The PDK used here is ASAP7 with modified .lib files: the timing, capacitance and power values were changed, while the .lef, .gds and wire RC files are unchanged. All results below are for the modified .lib, and differ from what the original PDK gives.

File: src/rtl/cpu_types_pkg.sv
// Shared CPU datapath types used by the MEM/WB pipeline stage.
package cpu_types_pkg;

  // Deepest MEM/WB pipeline the stage can be built with.
  localparam int MEMWB_MAX_STAGES = 4;

  // MEM/WB payload at the default 32-bit data / 5-bit register-select sizing.
  typedef struct packed {
    logic [31:0] dload;
    logic [31:0] alu;
    logic        reg_wr;
    logic [4:0]  wsel;
    logic        write_sig;
    logic        halt;
  } memwb_payload_t;

  localparam int MEMWB_PAYLOAD_W = $bits(memwb_payload_t);

endpackage

File: src/rtl/mem_wb_slot.sv
// One valid-tagged payload register of the MEM/WB pipeline.
// Clear wins over load; a cleared slot is a bubble with an all-zero payload.
module mem_wb_slot #(
  parameter int PW = 72
) (
  input  logic          CLK,
  input  logic          RST,
  input  logic          load_i,
  input  logic          clr_i,
  input  logic [PW-1:0] d_i,
  output logic          vld_o,
  output logic [PW-1:0] q_o
);

  logic          vld_q, vld_d;
  logic [PW-1:0] pay_q, pay_d;

  // Next-state selection: clear, load or hold.
  always_comb begin
    vld_d = vld_q;
    pay_d = pay_q;
    if (clr_i) begin
      vld_d = 1'b0;
      pay_d = '0;
    end else if (load_i) begin
      vld_d = 1'b1;
      pay_d = d_i;
    end
  end

  // Slot register; reset empties the slot and zeroes its payload.
  always_ff @(posedge CLK) begin
    if (RST) begin
      vld_q <= 1'b0;
      pay_q <= '0;
    end else begin
      vld_q <= vld_d;
      pay_q <= pay_d;
    end
  end

  assign vld_o = vld_q;
  assign q_o   = pay_q;

endmodule

File: src/rtl/mem_wb_pipe.sv
// MEM/WB pipeline stage: STAGES valid-tagged slots with ready/valid on both
// sides, flush, sticky halt, writeback-data mux and retired counter.
module mem_wb_pipe
  import cpu_types_pkg::*;
#(
  parameter int DW     = 32,
  parameter int RW     = 5,
  parameter int STAGES = 1,
  parameter int CW     = 32
) (
  input  logic                          CLK,
  input  logic                          RST,
  input  logic                          in_valid,
  output logic                          in_ready,
  input  logic [DW-1:0]                 dload_i,
  input  logic [DW-1:0]                 alu_i,
  input  logic                          reg_wr_i,
  input  logic [RW-1:0]                 wsel_i,
  input  logic                          write_sig_i,
  input  logic                          halt_i,
  input  logic                          flush,
  output logic                          out_valid,
  input  logic                          out_ready,
  output logic [DW-1:0]                 dload_o,
  output logic [DW-1:0]                 alu_o,
  output logic                          reg_wr_o,
  output logic [RW-1:0]                 wsel_o,
  output logic                          write_sig_o,
  output logic [DW-1:0]                 wdat_o,
  output logic                          halt_o,
  output logic [$clog2(STAGES+1)-1:0]   occupancy,
  output logic [CW-1:0]                 retired
);

  // Payload layout, LSB first: halt, write_sig, wsel, reg_wr, alu, dload.
  localparam int PW     = 2*DW + RW + 3;
  localparam int OW     = $clog2(STAGES+1);
  localparam int WS_B   = 1;
  localparam int SEL_LO = 2;
  localparam int RWR_B  = RW + 2;
  localparam int ALU_LO = RW + 3;
  localparam int DL_LO  = RW + 3 + DW;

  if (STAGES < 1 || STAGES > MEMWB_MAX_STAGES) begin : g_bad_stages
    $error("mem_wb_pipe: STAGES must be 1..%0d", MEMWB_MAX_STAGES);
  end

  logic [PW-1:0]     in_pay;
  logic [PW-1:0]     head_pay;
  logic [STAGES-1:0] vld_vec;
  logic              accept;
  logic              head_hs;
  logic              halt_q, halt_d;
  logic [CW-1:0]     retired_q, retired_d;
  logic [OW-1:0]     occ_cnt;

  assign in_pay = {dload_i, alu_i, reg_wr_i, wsel_i, write_sig_i, halt_i};

  // Slot chain: slot i moves into slot i+1 when i+1 is empty or moving on.
  for (genvar i = 0; i < STAGES; i++) begin : g_slot
    logic          vld;
    logic          adv;
    logic          load;
    logic          clr;
    logic [PW-1:0] d;
    logic [PW-1:0] pay;

    if (i == STAGES-1) begin : g_head
      assign adv = vld & out_ready;
    end else begin : g_body
      assign adv = vld & (~g_slot[i+1].vld | g_slot[i+1].adv);
    end

    if (i == 0) begin : g_first
      assign load = accept;
      assign clr  = flush | (adv & ~accept);
      assign d    = in_pay;
    end else begin : g_next
      assign load = g_slot[i-1].adv;
      assign clr  = flush | (adv & ~g_slot[i-1].adv);
      assign d    = g_slot[i-1].pay;
    end

    mem_wb_slot #(.PW(PW)) u_slot (
      .CLK    (CLK),
      .RST    (RST),
      .load_i (load),
      .clr_i  (clr),
      .d_i    (d),
      .vld_o  (vld),
      .q_o    (pay)
    );

    assign vld_vec[i] = vld;
  end

  // Input side: no acceptance once halted; ready ripples back from out_ready.
  assign in_ready = ~halt_q & (~g_slot[0].vld | g_slot[0].adv);
  assign accept   = in_valid & in_ready;

  assign head_pay = g_slot[STAGES-1].pay;
  assign head_hs  = g_slot[STAGES-1].vld & out_ready;

  // Halt and retire bookkeeping; both freeze once a halt has retired.
  always_comb begin
    halt_d    = halt_q;
    retired_d = retired_q;
    if (head_hs && !halt_q) begin
      retired_d = retired_q + CW'(1);
      if (head_pay[0]) halt_d = 1'b1;
    end
  end

  // Sticky halt flag and retired-instruction counter.
  always_ff @(posedge CLK) begin
    if (RST) begin
      halt_q    <= 1'b0;
      retired_q <= '0;
    end else begin
      halt_q    <= halt_d;
      retired_q <= retired_d;
    end
  end

  // Occupancy is the number of valid slots.
  always_comb begin
    occ_cnt = '0;
    for (int i = 0; i < STAGES; i++) begin
      occ_cnt = occ_cnt + OW'(vld_vec[i]);
    end
  end

  assign out_valid   = g_slot[STAGES-1].vld;
  assign dload_o     = head_pay[DL_LO +: DW];
  assign alu_o       = head_pay[ALU_LO +: DW];
  assign reg_wr_o    = head_pay[RWR_B] & out_valid;
  assign wsel_o      = head_pay[SEL_LO +: RW];
  assign write_sig_o = head_pay[WS_B];
  assign wdat_o      = write_sig_o ? dload_o : alu_o;
  assign halt_o      = halt_q;
  assign occupancy   = occ_cnt;
  assign retired     = retired_q;

endmodule

File: config.mk
export PLATFORM = asap7
export DESIGN_NAME = mem_wb_pipe
export DESIGN_NICKNAME = d
export VERILOG_FILES = /design/src/rtl/cpu_types_pkg.sv /design/src/rtl/mem_wb_slot.sv /design/src/rtl/mem_wb_pipe.sv
export SDC_FILE = /design/constraint.sdc
export NUM_CORES = 1
export LEC_CHECK = 0
export BUFFER_PORTS_ARGS = -buffer_cell BUFx2_ASAP7_75t_R
export CORE_ASPECT_RATIO = 1.75
export CORE_MARGIN = 1
export CORE_UTILIZATION = 35
export CORNER = TC
export DETAILED_ROUTE_END_ITERATION = 6
export GPL_TIMING_DRIVEN = 0
export SYNTH_ARGS = -nofsm -noshare
export SYNTH_HDL_FRONTEND = slang
export SYNTH_SLANG_ARGS = --single-unit
export TC_NLDM_LIB_FILES = /design/modified/asap7sc7p5t_AO_RVT_TT_nldm_211120.lib /design/modified/asap7sc7p5t_INVBUF_RVT_TT_nldm_220122.lib /design/modified/asap7sc7p5t_OA_RVT_TT_nldm_211120.lib /design/modified/asap7sc7p5t_SIMPLE_RVT_TT_nldm_211120.lib /design/modified/asap7sc7p5t_SEQ_RVT_TT_nldm_220123.lib
File: constraint.sdc
# times in ps, capacitances in fF
create_clock -name CLK -period 290 [get_ports CLK]
set_input_delay 43.5 -clock CLK [delete_from_list [all_inputs] [get_ports CLK]]
set_output_delay 43.5 -clock CLK [all_outputs]
set_load 0.5 [all_outputs]
File: asap7_excerpts/config.mk
# Some lines of asap7/config.mk
# A value set with ?= is a default, which the design's own settings replace.
export DONT_USE_CELLS          = *x1p*_ASAP7* *xp*_ASAP7*
export DONT_USE_CELLS          += SDF* ICG*
export IO_PLACER_H             ?= M4
export IO_PLACER_V             ?= M5
export MIN_ROUTING_LAYER       ?= M2
export MIN_CLK_ROUTING_LAYER   ?= M4
export MAX_ROUTING_LAYER       ?= M7
File: asap7_excerpts/tech.lef
# Some lines of asap7/lef/asap7_tech_1x_201209.lef
LAYER M2
  TYPE ROUTING ;
  DIRECTION HORIZONTAL ;
  WIDTH 0.018 ;
  PITCH 0.045 0.036 ;
END M2
LAYER M3
  TYPE ROUTING ;
  DIRECTION VERTICAL ;
  PITCH 0.036 ;
  WIDTH 0.018 ;
END M3
LAYER M4
  TYPE ROUTING ;
  DIRECTION HORIZONTAL ;
  PITCH 0.048 ;
  WIDTH 0.024 ;
END M4
LAYER M5
  TYPE ROUTING ;
  DIRECTION VERTICAL ;
  PITCH 0.048 ;
  WIDTH 0.024 ;
END M5
LAYER M6
  TYPE ROUTING ;
  DIRECTION HORIZONTAL ;
  PITCH 0.064 ;
  WIDTH 0.032 ;
END M6
LAYER M7
  TYPE ROUTING ;
  DIRECTION VERTICAL ;
  PITCH 0.064 ;
  WIDTH 0.032 ;
  TYPE ROUTING ;
  DIRECTION VERTICAL ;
END M7
# Some lines of asap7/lef/asap7sc7p5t_28_R_1x_220121a.lef
SITE asap7sc7p5t
  CLASS CORE ;
  SIZE 0.054 BY 0.270 ;
END asap7sc7p5t
File: asap7_excerpts/setRC.tcl
# Some lines of asap7/setRC.tcl
# Resistance in kohm and capacitance in fF, per um of wire. Final timing uses extracted values instead.
set_layer_rc -layer M2 -resistance 4.62311E-02 -capacitance 1.84542E-01
set_layer_rc -layer M3 -resistance 3.63251E-02 -capacitance 1.53955E-01
set_layer_rc -layer M4 -resistance 2.03083E-02 -capacitance 1.89434E-01
set_layer_rc -layer M5 -resistance 1.93005E-02 -capacitance 1.71593E-01
set_layer_rc -layer M6 -resistance 1.18619E-02 -capacitance 1.76146E-01
set_layer_rc -layer M7 -resistance 1.25311E-02 -capacitance 1.47030E-01
set_wire_rc -signal -resistance 3.23151E-02 -capacitance 1.73323E-01
set_wire_rc -clock -resistance 5.13971E-02 -capacitance 1.44549E-01
File: asap7_excerpts/modified/cells.lib
/* modified .lib: these are not the original PDK's values */
/* An excerpt, not the whole library; the values are the modified ones that the flow read. It holds,
   for a selection of cell families, the type with the most total area after synthesis of run 1. It
   also covers part of the worst setup path after layout of run 1. Delay tables are given for some
   arcs of that path, cut to the rows and columns near its slews and loads. Of an arc's conditions,
   only those that set its delay on the path are kept. The other tables are samples, cut to their
   first index points. All files have the units and conditions of the first. Everything else is left
   out. */
/* /design/modified/asap7sc7p5t_AO_RVT_TT_nldm_211120.lib (modified) */
library (asap7sc7p5t_AO_RVT_TT_nldm_211120) {
  delay_model : table_lookup;
  capacitive_load_unit (1,ff);
  leakage_power_unit : "1pW";
  time_unit : "1ps";
  voltage_unit : "1V";
  nom_voltage : 0.7;
  lu_table_template (delay_template_7x7_x1) {
    variable_1 : input_net_transition;
    variable_2 : total_output_net_capacitance;
  }
  cell (AO21x1_ASAP7_75t_R) {
    area : 0.08748;
    leakage_power () {
      value : 262.079;
    }
    pin (Y) {
      direction : output;
      function : "(A1 * A2) + (B)";
      timing () {
        related_pin : "A1";
        timing_sense : positive_unate;
        timing_type : combinational;
        cell_rise (delay_template_7x7_x1) {
          index_1 ("5, 10, 20");
          index_2 ("0.72, 1.44, 2.88");
          values ( \
            "14.6408, 17.5144, 22.7361", \
            "15.6136, 18.4858, 23.7027", \
            "17.4006, 20.2759, 25.5034" \
          );
        }
      }
    }
    pin (A1) {
      direction : input;
      capacitance : 0.567145;
    }
    pin (A2) {
      direction : input;
      capacitance : 0.58142;
    }
    pin (B) {
      direction : input;
      capacitance : 0.582152;
    }
  }
}
/* /design/modified/asap7sc7p5t_INVBUF_RVT_TT_nldm_220122.lib (modified) */
library (asap7sc7p5t_INVBUF_RVT_TT_nldm_211120) {
  lu_table_template (delay_template_7x7_x1) {
    variable_1 : input_net_transition;
    variable_2 : total_output_net_capacitance;
  }
  power_lut_template (power_template_7x7_x1) {
    variable_1 : input_transition_time;
    variable_2 : total_output_net_capacitance;
  }
  cell (BUFx2_ASAP7_75t_R) {
    area : 0.0729;
    leakage_power () {
      value : 306.958;
    }
    pin (Y) {
      direction : output;
      function : "A";
      internal_power () {
        related_pin : "A";
        rise_power (power_template_7x7_x1) {
          index_1 ("5, 10, 20");
          index_2 ("1.44, 2.88, 5.76");
          values ( \
            "0.165103, 0.172999, 0.180129", \
            "0.161641, 0.168881, 0.176955", \
            "0.154433, 0.159055, 0.164239" \
          );
        }
      }
    }
    pin (A) {
      direction : input;
      capacitance : 0.598392;
    }
  }
  cell (BUFx3_ASAP7_75t_R) {
    area : 0.08748;
    pin (Y) {
      direction : output;
      function : "A";
      timing () {
        related_pin : "A";
        timing_sense : positive_unate;
        timing_type : combinational;
        cell_fall (delay_template_7x7_x1) {
          index_1 ("20, 40");
          index_2 ("2.88, 5.76, 11.52");
          values ( \
            "24.7211, 28.5323, 35.1656", \
            "31.1688, 35.1063, 41.9376" \
          );
        }
      }
    }
    pin (A) {
      direction : input;
      capacitance : 0.705141;
    }
  }
  cell (INVx1_ASAP7_75t_R) {
    area : 0.04374;
    leakage_power () {
      value : 124.827;
    }
    pin (Y) {
      direction : output;
      function : "!A";
      timing () {
        related_pin : "A";
        timing_sense : negative_unate;
        timing_type : combinational;
        cell_rise (delay_template_7x7_x1) {
          index_1 ("5, 10, 20");
          index_2 ("0.72, 1.44, 2.88");
          values ( \
            "7.94322, 11.3174, 17.9118", \
            "10.0043, 13.3583, 19.9098", \
            "13.3322, 17.5589, 24.3393" \
          );
        }
      }
    }
    pin (A) {
      direction : input;
      capacitance : 0.502142;
    }
  }
}
/* /design/modified/asap7sc7p5t_OA_RVT_TT_nldm_211120.lib (modified) */
library (asap7sc7p5t_OA_RVT_TT_nldm_211120) {
  lu_table_template (delay_template_7x7_x1) {
    variable_1 : input_net_transition;
    variable_2 : total_output_net_capacitance;
  }
  power_lut_template (power_template_7x7_x1) {
    variable_1 : input_transition_time;
    variable_2 : total_output_net_capacitance;
  }
  cell (OA211x2_ASAP7_75t_R) {
    area : 0.11664;
    leakage_power () {
      value : 405.622;
    }
    pin (Y) {
      direction : output;
      function : "(A1 * B * C) + (A2 * B * C)";
      timing () {
        related_pin : "A1";
        timing_sense : positive_unate;
        timing_type : combinational;
        cell_rise (delay_template_7x7_x1) {
          index_1 ("5, 10");
          index_2 ("1.44, 2.88");
          values ( \
            "30.4776, 35.3279", \
            "32.1099, 36.9664" \
          );
        }
      }
      internal_power () {
        related_pin : "C";
        when : "(!A1 * A2 * B)";
        rise_power (power_template_7x7_x1) {
          index_1 ("5, 10, 20");
          index_2 ("1.44, 2.88, 5.76");
          values ( \
            "0.228064, 0.235555, 0.245126", \
            "0.225675, 0.233335, 0.243564", \
            "0.223974, 0.231046, 0.24066" \
          );
        }
      }
    }
    pin (A1) {
      direction : input;
      capacitance : 0.522258;
    }
    pin (A2) {
      direction : input;
      capacitance : 0.553092;
    }
    pin (B) {
      direction : input;
      capacitance : 0.421379;
    }
    pin (C) {
      direction : input;
      capacitance : 0.432766;
    }
  }
}
/* /design/modified/asap7sc7p5t_SIMPLE_RVT_TT_nldm_211120.lib (modified) */
library (asap7sc7p5t_SIMPLE_RVT_TT_nldm_211120) {
  lu_table_template (delay_template_7x7_x1) {
    variable_1 : input_net_transition;
    variable_2 : total_output_net_capacitance;
  }
  cell (AND2x2_ASAP7_75t_R) {
    area : 0.08748;
    leakage_power () {
      value : 296.576;
    }
    pin (Y) {
      direction : output;
      function : "(A * B)";
      timing () {
        related_pin : "B";
        timing_sense : positive_unate;
        timing_type : combinational;
        cell_rise (delay_template_7x7_x1) {
          index_1 ("10, 20, 40");
          index_2 ("1.44, 2.88, 5.76");
          values ( \
            "22.7254, 26.6192, 33.3913", \
            "26.0173, 29.8824, 36.6746", \
            "31.5204, 35.4801, 42.3505" \
          );
        }
      }
    }
    pin (A) {
      direction : input;
      capacitance : 0.560658;
    }
    pin (B) {
      direction : input;
      capacitance : 0.610534;
    }
  }
  cell (NAND2x1_ASAP7_75t_R) {
    area : 0.08748;
    leakage_power () {
      value : 198.893;
    }
    pin (Y) {
      direction : output;
      function : "(!A) + (!B)";
      timing () {
        related_pin : "A";
        timing_sense : negative_unate;
        timing_type : combinational;
        cell_rise (delay_template_7x7_x1) {
          index_1 ("5, 10");
          index_2 ("0.72, 1.44");
          values ( \
            "9.23562, 11.8738", \
            "10.7623, 13.4871" \
          );
        }
      }
    }
    pin (A) {
      direction : input;
      capacitance : 0.901067;
    }
    pin (B) {
      direction : input;
      capacitance : 0.901201;
    }
  }
  cell (NOR3x1_ASAP7_75t_R) {
    area : 0.16038;
    leakage_power () {
      value : 160.203;
    }
    pin (Y) {
      direction : output;
      function : "(!A * !B * !C)";
      timing () {
        related_pin : "A";
        timing_sense : negative_unate;
        timing_type : combinational;
        cell_rise (delay_template_7x7_x1) {
          index_1 ("5, 10");
          index_2 ("0.72, 1.44");
          values ( \
            "11.4542, 15.1889", \
            "13.1376, 16.9759" \
          );
        }
      }
    }
    pin (A) {
      direction : input;
      capacitance : 1.10531;
    }
    pin (B) {
      direction : input;
      capacitance : 1.0737;
    }
    pin (C) {
      direction : input;
      capacitance : 1.03757;
    }
  }
  cell (OR3x1_ASAP7_75t_R) {
    area : 0.08748;
    leakage_power () {
      value : 257.833;
    }
    pin (Y) {
      direction : output;
      function : "(A) + (B) + (C)";
    }
    pin (A) {
      direction : input;
      capacitance : 0.627;
    }
    pin (B) {
      direction : input;
      capacitance : 0.586246;
    }
    pin (C) {
      direction : input;
      capacitance : 0.586549;
    }
  }
  cell (OR5x1_ASAP7_75t_R) {
    area : 0.11664;
    pin (Y) {
      direction : output;
      function : "(A) + (B) + (C) + (D) + (E)";
      timing () {
        related_pin : "A";
        timing_sense : positive_unate;
        timing_type : combinational;
        cell_fall (delay_template_7x7_x1) {
          index_1 ("20, 40, 80");
          index_2 ("1.44, 2.88");
          values ( \
            "52.6092, 61.2483", \
            "58.8309, 67.4415", \
            "69.877, 78.6702" \
          );
        }
      }
    }
    pin (A) {
      direction : input;
      capacitance : 0.547661;
    }
    pin (B) {
      direction : input;
      capacitance : 0.497847;
    }
    pin (C) {
      direction : input;
      capacitance : 0.496086;
    }
    pin (D) {
      direction : input;
      capacitance : 0.496754;
    }
    pin (E) {
      direction : input;
      capacitance : 0.536301;
    }
  }
  cell (XNOR2x2_ASAP7_75t_R) {
    area : 0.16038;
    leakage_power () {
      value : 298.037;
    }
    pin (Y) {
      direction : output;
      function : "(A * B) + (!A * !B)";
      timing () {
        related_pin : "B";
        timing_sense : negative_unate;
        timing_type : combinational;
        when : "!A";
        cell_rise (delay_template_7x7_x1) {
          index_1 ("20, 40, 80");
          index_2 ("1.44, 2.88");
          values ( \
            "40.9027, 45.0343", \
            "47.0862, 51.214", \
            "55.6326, 59.7696" \
          );
        }
      }
    }
    pin (A) {
      direction : input;
      capacitance : 0.81703;
    }
    pin (B) {
      direction : input;
      capacitance : 0.789892;
    }
  }
}
/* /design/modified/asap7sc7p5t_SEQ_RVT_TT_nldm_220123.lib (modified) */
library (asap7sc7p5t_SEQ_RVT_TT_nldm_220123) {
  lu_table_template (delay_template_7x7) {
    variable_1 : input_net_transition;
    variable_2 : total_output_net_capacitance;
  }
  power_lut_template (passive_power_template_7x1) {
    variable_1 : input_transition_time;
  }
  cell (DFFHQNx1_ASAP7_75t_R) {
    area : 0.2916;
    leakage_power () {
      value : 436.5;
    }
    pin (QN) {
      direction : output;
      function : "IQN";
      timing () {
        related_pin : "CLK";
        timing_sense : non_unate;
        timing_type : rising_edge;
        cell_fall (delay_template_7x7) {
          index_1 ("10, 20, 40");
          index_2 ("2.88, 5.76, 11.52");
          values ( \
            "63.1104, 76.0342, 97.4858", \
            "66.5125, 79.4395, 100.899", \
            "72.3654, 85.2946, 106.77" \
          );
        }
      }
    }
    pin (CLK) {
      direction : input;
      capacitance : 0.574431;
      internal_power () {
        when : "(!D * !QN)";
        fall_power (passive_power_template_7x1) {
          index_1 ("5, 10");
          values ( \
            "0.568099, 0.564701" \
          );
        }
      }
    }
    pin (D) {
      direction : input;
      capacitance : 0.676175;
    }
    ff (IQN,IQNN) {
      clocked_on : "CLK";
      next_state : "!D";
    }
  }
}
# results with the modified .lib
# The excerpt's cells in the synthesized netlist of run 1
[synth_cell_usage]
columns = ["cell_type", "n", "area_um2"]
rows = [
  ["DFFHQNx1", 106, 30.910],
  ["OA211x2", 72, 8.398],
  ["BUFx2", 111, 8.092],
  ["AO21x1", 70, 6.124],
  ["INVx1", 107, 4.680],
  ["NAND2x1", 38, 3.324],
  ["OR3x1", 28, 2.449],
  ["AND2x2", 22, 1.925],
  ["XNOR2x2", 12, 1.925],
  ["OR5x1", 7, 0.816],
  ["BUFx3", 4, 0.350],
  ["NOR3x1", 1, 0.160],
  ["other types (8)", 88, 9.637],
  ["total", 666, 78.790],
]

# Cell delays on the worst setup path of the routed design of run 1
# Loads are pin plus wire capacitance. Wire resistance can move a delay away from a plain table lookup.
[layout_launch]
path_kind = "flip-flop to flip-flop"
launch_clock_arrival_ps = 73.1
[layout_path_arcs]
columns = ["cell_type", "pins", "edge_in_out", "wire_delay_in_ps", "in_slew_ps", "fanout", "load_fF", "cell_delay_ps", "t_out_ps"]
rows = [
  ["DFFHQNx1", "CLK -> QN", "rise -> fall", 0.0, 34.7, 4, 3.00, 71.3, 144.3],
  ["OR4x1", "D -> Y", "fall -> fall", 0.3, 37.6, 2, 1.28, 54.3, 199.0],
  ["OR5x1", "A -> Y", "fall -> fall", 0.1, 21.6, 2, 2.03, 56.5, 255.6],
  ["BUFx3", "A -> Y", "fall -> fall", 0.3, 31.6, 10, 8.21, 34.3, 290.3],
  ["OR3x1", "A -> Y", "fall -> fall", 1.9, 26.1, 1, 1.44, 41.4, 333.6],
  ["XNOR2x2", "B -> Y", "fall -> rise", 0.3, 20.4, 1, 0.67, 38.8, 372.7],
  ["AND2x2", "B -> Y", "rise -> rise", 0.0, 11.7, 1, 0.79, 21.5, 394.3],
]
[layout_capture]
t_arrival_ps = 394.4
required_time_ps = 352.6
path_slack_ps = -41.8

# results with the modified .lib
==> results of run 1 <==
layout by cell type (no fill, tap or decap), types with 12 or more instances in the layout:
cell type / synthesis / final
BUFx2: 111 / 349
INVx1: 107 / 106
DFFHQNx1: 106 / 104
OA211x2: 72 / 72
AO21x1: 70 / 70
BUFx3: 4 / 61
OA21x2: 34 / 34
OR3x1: 28 / 26
NAND2x2: 0 / 25
AND2x2: 22 / 22
OR4x1: 23 / 21
BUFx6f: 0 / 18
NAND2x1: 38 / 13
XNOR2x2: 12 / 12
flip-flops by register name, indices dropped and copies added (netlist names):
signal,cells
g_slot.u_slot.q_o,72
retired,32
g_slot.u_slot.vld_o,1
halt_o,1
cell usage after synthesis:
cell type / instances
OA211x2: 72
BUFx3: 4
OAI21x1: 7
NOR2x1: 1
AND3x1: 11
BUFx2: 111
NOR3x1: 1
AO21x1: 70
NAND2x1: 38
OR3x1: 28
INVx1: 107
OR4x1: 23
AND2x2: 22
AOI21x1: 1
XNOR2x1: 10
XNOR2x2: 12
OA21x2: 34
OR2x2: 1
OR5x1: 7
DFFHQNx1: 106
worst register-to-register path: stages (launching register included):
cell and delay, ps:
DFFHQNx1 71, OR4x1 55, OR5x1 57, BUFx3 35
OR3x1 43, XNOR2x2 39, AND2x2 22
timing repair:
item                       in CTS  in global routing
setup buffers                  22                 10
resized for setup             107                 15
hold buffers                   65                 10
pin swaps                      31                 12
hold endpoints to repair       64                 10
setup endpoints to repair     130                129
gates cloned                    4                  0
routing by layer:
layer	GRT usage (%)	wire length, um	vias to the layer above	part of all wire (%)
M7	0	0	-	0
M1	-	-	2792	-
M4	3.02	189	99	8.3
M6	0	0	0	0
M3	21.4	1210	367	53
M5	3.15	92	0	4.1
M2	17.6	777	3538	34
metrics by stage:
step / util, % / TNS [ps] / setup slack, ps / instances
floorplan: - / -465 / -35.6 / 666
global placement: 44.6 / -2483 / -60.4 / 1026
detailed placement: 44.6 / -2690 / -61.6 / 1026
CTS: 50.4 / -1636 / -47.3 / 1132
global route: 51.3 / -2540 / -48.2 / 1151
finish: 51.3 / -1429 / -41.8 / 1151
layout make-up:
cell class	instances	area [um2]
Fill cell	1269	108
Multi-Input combinational cell	338	36.5
Sequential cell	106	30.9
Timing Repair Buffer	324	26.1
Buffer	114	9.77
Inverter	107	4.74
Tap cell	146	4.26
Clock inverter	7	0.962
Clock buffer	9	0.919
cell families (layout without fill, tap and decap cells):
| kind of cell | after synthesis | count (layout) | synth area share (%) |
|---|---|---|---|
| xor+xnor | 22 | 22 | 4.66 |
| buf+inv | 222 | 561 | 16.7 |
| flops | 106 | 106 | 39.2 |
| simple gates | 132 | 132 | 15.4 |
| compound gates | 184 | 184 | 24.0 |
worst paths after layout:
kind,startpoint,endpoint,slack [ps],depth (start not counted)
worst min-delay path,flush,g_slot[0].u_slot.vld_o,9,4
worst min register to register,halt_o,halt_o,56,1
worst max register to register,retired[3],retired[18],-42,6
worst max-delay path,retired[3],retired[18],-42,6
power by group through the flow:
stage                     clock network [mW]  logic [mW]  registers (mW)
after global placement                     0       0.172           0.467
after global routing                   0.261       0.221           0.450
final                                  0.246       0.210           0.449
after floorplan                            0       0.113           0.467
after detailed placement                   0       0.173           0.467
after CTS                              0.249       0.208           0.449
==> metrics.yaml, run 1 <==
p_sw_uw: 270
syn_avg_cell_area_um2: 0.118
path_buf_inv: 1
maxCapViolations: 0
p_int_uw: 635
path_delay_family: "simple AND/OR/NAND/NOR gates"
crit_chain: "OR4x1 > OR5x1 > BUFx3 > OR3x1 > XNOR2x2 > AND2x2"
cts_buffer_depth: 2
power_uw: 906
syn_to_final_growth_pct: 45.0
tritoncts: "done"
status: "finished with violations"
grt_pass1_vias: 6769
ys_types: 20
hold_slack_ps: 9.28
portBuffers: 214
grt.total_usage_pct: 9.38
rsz0062_at_grt: "yes"
hold_viol: 0
critical_path_class: "flop to flop"
pwr-share-comb_pct: 23.2
setup_viol: 98
grt_pass1_wl_um: 3450
dr_total_vias: 6796
ios: 216
post_drt_wl_per_cell_um: 1.97
synthTopCellsByArea: "DFFHQNx1 39%, OA211x2 11%, BUFx2 10%, AO21x1 7.8%, INVx1 5.9%"
cp_data_arrival_time_ps: 394
yosysWarnings: 1
violations: "negative setup slack"
p_per_area_nw_per_um2: 7930
power.leakage_nw: 269
clockPowerShare_pct: 27.1
cts_root_buf: "BUFx4"
wl_um: 2260
final_antenna_net_count: 0
insertion_delay_ps: 73
die_w_um: 13.3
syn_area_um2: 78.8
syn_inst: 666
fin_ws_ps: -41.8
ir_drop_mv: 4.82
fin_crit_ps: 332
finalCritPeriodShare_pct: 114
die_h_um: 21.8
numCtsBuffers: 9
dieArea_um2: 291
clock_sinks: 106
fin_area_um2: 114
swShare_pct: 29.8
crit_fanout: 10
fp-row-count: 73
layout-drive-gt1-share_pct: 62.6
viasPerCell: 5.90
grt_start_max_net_pins: 18
antenna_cells: 0
ctsHtreeMaxLevel: 3
yosysSeqAreaShare_pct: 39.2
required_ps: 353
synth_area_leader_cell: "DFFHQNx1"
fmax_mhz: 3010
critPathMaxStageDelay_ps: 71
finalClockSkew_ps: 5.31
start_util_pct: 35.4
detailed_place_hpwl_um: 1760
ys_ff_latch: 106
drv_slew: 0
dpl_cell_area_um2: 99.3
syn-num-nets: 743
start_kind: "flop"
worst_pin_slew_ps: 70.4
synth_top_area_share_pct: 39.2
p_seq_share_pct: 49.6
end_kind: "flop"
drc: 0
gp_congestion: 0.553
min_path_type: "input pin to flop"
crit_path_top_delay_cell: "DFFHQNx1"
core_area_um2: 222
max_slew_margin_pct: 78.0
drt-initial-drc-count: 84
globalRouteOverflowTotal: 0
clk_pin_slew_ps: 37
drtPass1Iterations: 3
nets: 1077
(Power assumes the default switching activity.)
==> run 2, diff against run 1 <==
- clock period: 290 -> 345 ps (I/O delays scaled with it)
# results with the modified .lib
==> run 2 against run 1 <==
The flow still finishes with violations (negative setup slack). First-iteration DRC count decreased by 7.1%. Cell area decreased by 11%. Fmax decreased by 4.2%. Sequential share of layout area increased by 3.3 points. Worst hold slack got worse by 2.3 ps. Power decreased by 20%. Clock skew decreased by 0.27 ps. Combinational power decreased by 31%. Non-clock buffer count decreased by 97.
==> metrics.yaml, run 2 (synthesized netlist as in run 1, its figures left out) <==
status: "finished with violations"
violations: "negative setup slack"
die_h_um: 21.8  # unchanged
largest_reg_flops: 72  # unchanged
required_ps: 405  # +52 ps
numCtsBuffers: 9  # unchanged
grt_pass1_wl_um: 3250  # -5.9%
clock_sinks: 106  # unchanged
fmax_mhz: 2890  # -4.2%
wl_um: 2180  # -3.8%
nets: 980  # -9.0%
grt_pass1_vias: 6087  # -10%
drv_slew: 0  # unchanged
register_area_um2: 30.9  # about the same
grt.total_usage_pct: 8.96  # -0.42 points
crit_path_top_delay_cell: "OR5x1"
m2_length_um: 768  # -1.2%
p_sw_uw: 208  # -23%
dr_total_vias: 6461  # -4.9%
crit_fanout: 10  # unchanged
stdcell_count: 1054  # -8.4%
crit_chain: "OR4x1 > OR5x1 > BUFx3 > OR4x1 > NAND2x1 > AND3x1"
maxCapViolations: 0  # unchanged
power.leakage_nw: 221  # -18%
cts_root_buf: "BUFx4"
end_kind: "flop"
critPathMaxStageDelay_ps: 78  # +6 ps
gp_congestion: 0.548  # -0.89%
final_cell_mix: "314 x BUFx2, 107 x INVx1, 105 x DFFHQNx1, 72 x OA211x2, 70 x AO21x1"
dp_slack_ps: -14.2  # +47.4 ps
hold_depth: 3  # -1
rsz0062_at_grt: "yes"
post_drt_wl_per_cell_um: 2.07  # +5.0%
ir_drop_mv: 4.19  # -13%
layout_commonest_cell: "BUFx2"
core_area_um2: 222  # unchanged
grt_start_max_net_pins: 17  # -1
antenna_cells: 0  # unchanged
dieArea_um2: 291  # unchanged
finalClockSkew_ps: 5.04  # -0.267 ps
drt-initial-drc-count: 78  # -7.1%
clockPowerShare_pct: 28.0  # +0.9 points
pwr-share-comb_pct: 19.9  # -3.3 points
multiInputGateArea_um2: 34.9  # -4.4%
die_w_um: 13.3  # unchanged
clk_pin_slew_ps: 34  # -3 ps
worst_pin_slew_ps: 85.9  # +15.5 ps
final_antenna_net_count: 0  # unchanged
fin_crit_ps: 346  # +14.6 ps
start_kind: "flop"
p_int_uw: 514  # -19%
finalCritPeriodShare_pct: 100  # -14 points
cts_buffer_depth: 2  # unchanged
syn_to_final_growth_pct: 29.2
swShare_pct: 28.8  # -1.0 points
drc: 0  # unchanged
reg2regPathDepth: 6  # unchanged
wl_m3_um: 1090  # -9.4%
hold_viol: 0  # unchanged
route.m4.wl_um: 209  # +11%
r2r_setup_slack_ps: -1  # +40 ps
max_slew_margin_pct: 73.2  # -4.9 points
tritoncts: "done"
setup_viol: 1  # -99%
min_path_type: "input pin to flop"
portBuffers: 214  # unchanged
viasPerCell: 6.13  # +3.8%
nFillCells: 1288  # +1.5%
p_per_area_nw_per_um2: 7100  # -10%
ctsHtreeMaxLevel: 3  # unchanged
fin_ws_ps: -1.43  # +40.4 ps
cp_data_arrival_time_ps: 406  # +12 ps
fp-row-count: 73  # unchanged
insertion_delay_ps: 74  # about the same
globalRouteOverflowTotal: 0  # unchanged
layout-drive-gt1-share_pct: 55.3  # -7.3 points
p_seq_share_pct: 52.1  # +2.5 points
start_util_pct: 35.4  # unchanged
dp.cells: 1026  # unchanged
crit_top_cell: "OR4x1"
drtPass1Iterations: 4  # +1
ios: 216  # unchanged
critical_path_class: "flop to flop"
detailed_place_hpwl_um: 1750  # -0.63%
run 2: cell types whose count changed in the layout (fill, tap and decap cells not counted), sizes merged:
cell,before,now
BUF,447,352
CKINVDC,1,0
INV,113,112
run 2: worst paths after layout:
path / startpoint / end
worst min-delay path: RST / halt_o
worst max register to register: retired[0] / retired[13]
worst max-delay path: retired[0] / retired[13]
worst min register to register: halt_o / halt_o
run 2: area by class of cell:
| class | instances | area share [%] |
|---|---|---|
| Clock inverter | 5 | 0.487 |
| Sequential cell | 106 | 30.4 |
| Buffer | 115 | 8.62 |
| Tap cell | 146 | 4.18 |
| Inverter | 107 | 4.60 |
| Timing Repair Buffer | 226 | 16.3 |
| Clock buffer | 11 | 1.09 |
| Multi-Input combinational cell | 338 | 34.3 |
run 2: stage by stage:
stage	setup TNS, ps	util, %	hold WS [ps]	area, um2	total power [mW]
after global placement	-174	44.3	56.8	98.6	0.535
after floorplan	0	-	45.7	78.8	0.485
after global routing	-43.1	45.7	1.48	102	0.746
after CTS	-1.11	45.5	2.57	101	0.729
after detailed placement	-226	44.3	58.4	98.6	0.536
final	-1.43	45.7	6.97	102	0.723
run 2: timing repair:
action,4_1_cts,5_1_grt
hold buffers,2,0
resized for setup,6,16
hold endpoints to repair,2,0
pin swaps,2,4
setup endpoints to repair,90,107
gates cloned,1,0
setup buffers,7,2
run 2: metal layers:
metal,up-vias,global-route usage [%],share of wire (%)
M7,-,0,0
M5,0,3.52,4.9
M4,105,3.74,9.6
M3,356,19.3,50
M2,3399,17.0,35
M1,2601,-,-
M6,0,0,0
run 2: power by group through the flow:
stage	Sequential [mW]	Clock (mW)	Combinational (mW)
after floorplan	0.392	0	0.0930
after CTS	0.377	0.208	0.144
after global routing	0.377	0.217	0.152
after global placement	0.393	0	0.142
after detailed placement	0.393	0	0.143
final	0.377	0.202	0.144
run 2: worst max-delay path, delay by kind of cell (launching register included):
family                 cells  cell delay [ps]
AND/OR/NAND/NOR            5              221
flip-flops                 1               67
buffers and inverters      1               42
==> run 3, diff against run 2 <==
- RECOVER_POWER: default -> 25
# results with the modified .lib
==> run 3 against run 2 <==
The run still ends with negative setup slack unresolved. Power barely moved. Flip-flop and latch count stayed put. Clock power about the same. Cell area is essentially flat. Non-clock buffer count unchanged. Critical path type unchanged. Critical endpoint unchanged. Largest power group unchanged.
==> metrics.yaml, run 3 (synthesized netlist as in run 1, its figures left out) <==
insertion_delay_ps: 74  # about the same
final_cell_mix: "316 x BUFx2, 107 x INVx1, 105 x DFFHQNx1, 72 x OA211x2, 70 x AO21x1"
fp-row-count: 73  # unchanged
globalRouteOverflowTotal: 0  # unchanged
ctsHtreeMaxLevel: 3  # unchanged
clock_sinks: 106  # unchanged
detailed_place_hpwl_um: 1750  # unchanged
grt_start_max_net_pins: 17  # unchanged
swShare_pct: 28.8  # about the same
route.m4.wl_um: 209  # unchanged
die_h_um: 21.8  # unchanged
grt_pass1_wl_um: 3250  # unchanged
drv_slew: 0  # unchanged
layout-drive-gt1-share_pct: 55.3  # unchanged
maxCapViolations: 0  # unchanged
final_antenna_net_count: 0  # unchanged
dp.cells: 1026  # unchanged
p_sw_uw: 208  # about the same
wl_um: 2180  # unchanged
clk_pin_slew_ps: 34  # about the same
cts_root_buf: "BUFx4"
critPathMaxStageDelay_ps: 78  # about the same
dieArea_um2: 291  # unchanged
finalClockSkew_ps: 5.04  # unchanged
status: "finished with violations"
start_kind: "flop"
ios: 216  # unchanged
drt-initial-drc-count: 78  # unchanged
cp_data_arrival_time_ps: 406  # about the same
core_area_um2: 222  # unchanged
rsz0062_at_grt: "yes"
tritoncts: "done"
syn_to_final_growth_pct: 29.1  # about the same
dr_total_vias: 6461  # unchanged
drtPass1Iterations: 4  # unchanged
largest_reg_flops: 72  # unchanged
clockPowerShare_pct: 28.0  # about the same
max_slew_margin_pct: 73.2  # unchanged
gp_congestion: 0.548  # unchanged
crit_top_cell: "OR4x1"
path_delay_family: "simple AND/OR/NAND/NOR gates"
power.leakage_nw: 221  # -0.13%
tns_ps: -1.43  # -0.00150 ps
power_uw: 723  # about the same
fin_ws_ps: -1.43  # -0.00150 ps
portBuffers: 214  # unchanged
critical_path_class: "flop to flop"
finalCritPeriodShare_pct: 100  # about the same
m2_length_um: 768  # unchanged
start_util_pct: 35.4  # unchanged
crit_fanout: 10  # unchanged
post_drt_wl_per_cell_um: 2.07  # unchanged
setup_viol: 1  # unchanged
drc: 0  # unchanged
crit_chain: "OR4x1 > OR5x1 > BUFx3 > OR4x1 > NAND2x1 > AND3x1"
fmax_mhz: 2890  # about the same
viasPerCell: 6.13  # unchanged
stdcell_count: 1054  # unchanged
worst_pin_slew_ps: 85.9  # unchanged
grt_pass1_vias: 6087  # unchanged
antenna_cells: 0  # unchanged
crit-reg2reg-launch: "retired[0]"
path_buf_inv: 1  # unchanged
numCtsBuffers: 9  # unchanged
cts_buffer_depth: 2  # unchanged
routed.top_layer: "M5"
grt.total_usage_pct: 8.96  # unchanged
hold_viol: 0  # unchanged
p_per_area_nw_per_um2: 7100  # about the same
p_int_uw: 514  # about the same
pwr-share-comb_pct: 19.9  # about the same
worstSetupStartpoint: "retired[0]"
required_ps: 405  # about the same
end_kind: "flop"
crit_path_top_delay_cell: "OR5x1"
nets: 980  # unchanged
die_w_um: 13.3  # unchanged
min_path_type: "input pin to flop"
wl_m3_um: 1090  # unchanged
ir_drop_mv: 4.19  # about the same
hold_start: "RST"
fin_crit_ps: 346  # +0.00150 ps
p_seq_share_pct: 52.1  # about the same
layout_commonest_cell: "BUFx2"
violations: "negative setup slack"
-- run 3: worst reg2reg max path, stage by stage (launching register included) --
cell and delay, ps:
DFFHQNx1 67, OR4x1 54, OR5x1 78, BUFx3 43, OR4x1 52, NAND2x1 12, AND3x1 28
-- run 3: path summary, 6_finish.rpt --
check | endpoint | slack (ps) | cells past startpoint
min reg2reg | halt_o | 57 | 1
max reg2reg | retired[13] | -1 | 6
max | retired[13] | -1 | 6
min | halt_o | 7 | 3
-- run 3: cell type report --
cell class                 instances  area [um2]
buffer                           115        8.76
clock buffer                      11        1.11
clock inverter                     5       0.496
fill                            1290         121
inverter                         107        4.68
multi-input combinational        338        34.9
sequential                       106        30.9
tap                              146        4.26
timing repair buffer             226        16.6
-- run 3: what timing repair did --
item,CTS,global route
setup buffers,7,2
hold endpoints to repair,2,0
pin swaps,2,4
resized for setup,6,16
hold buffers,2,0
endpoints found under the setup margin,90,107
gates cloned,1,0
-- run 3: metrics by stage --
stage | hold slack [ps] | utilization [%] | area [um2] | setup slack [ps]
finish | 6.97 | 45.7 | 102 | -1.43
global route | 1.48 | 45.7 | 102 | -10.5
CTS | 2.57 | 45.5 | 101 | -1.10
detailed placement | 58.4 | 44.3 | 98.6 | -14.2
global placement | 56.8 | 44.3 | 98.6 | -15.8
floorplan | 45.7 | - | 78.8 | 17.7
-- run 3: power by group through the flow --
| stage | combinational [mW] | clock [mW] | sequential (mW) |
|---|---|---|---|
| floorplan | 0.0930 | 0 | 0.392 |
| global placement | 0.142 | 0 | 0.393 |
| detailed placement | 0.143 | 0 | 0.393 |
| CTS | 0.144 | 0.208 | 0.377 |
| global route | 0.152 | 0.217 | 0.377 |
| finish | 0.144 | 0.202 | 0.377 |
-- run 3: metal layers --
| metal | vias to the layer above | GRT usage (%) |
|---|---|---|
| M1 | 2601 | - |
| M2 | 3399 | 17.0 |
| M3 | 356 | 19.3 |
| M4 | 105 | 3.74 |
| M5 | 0 | 3.52 |
| M6 | 0 | 0 |
| M7 | - | 0 |
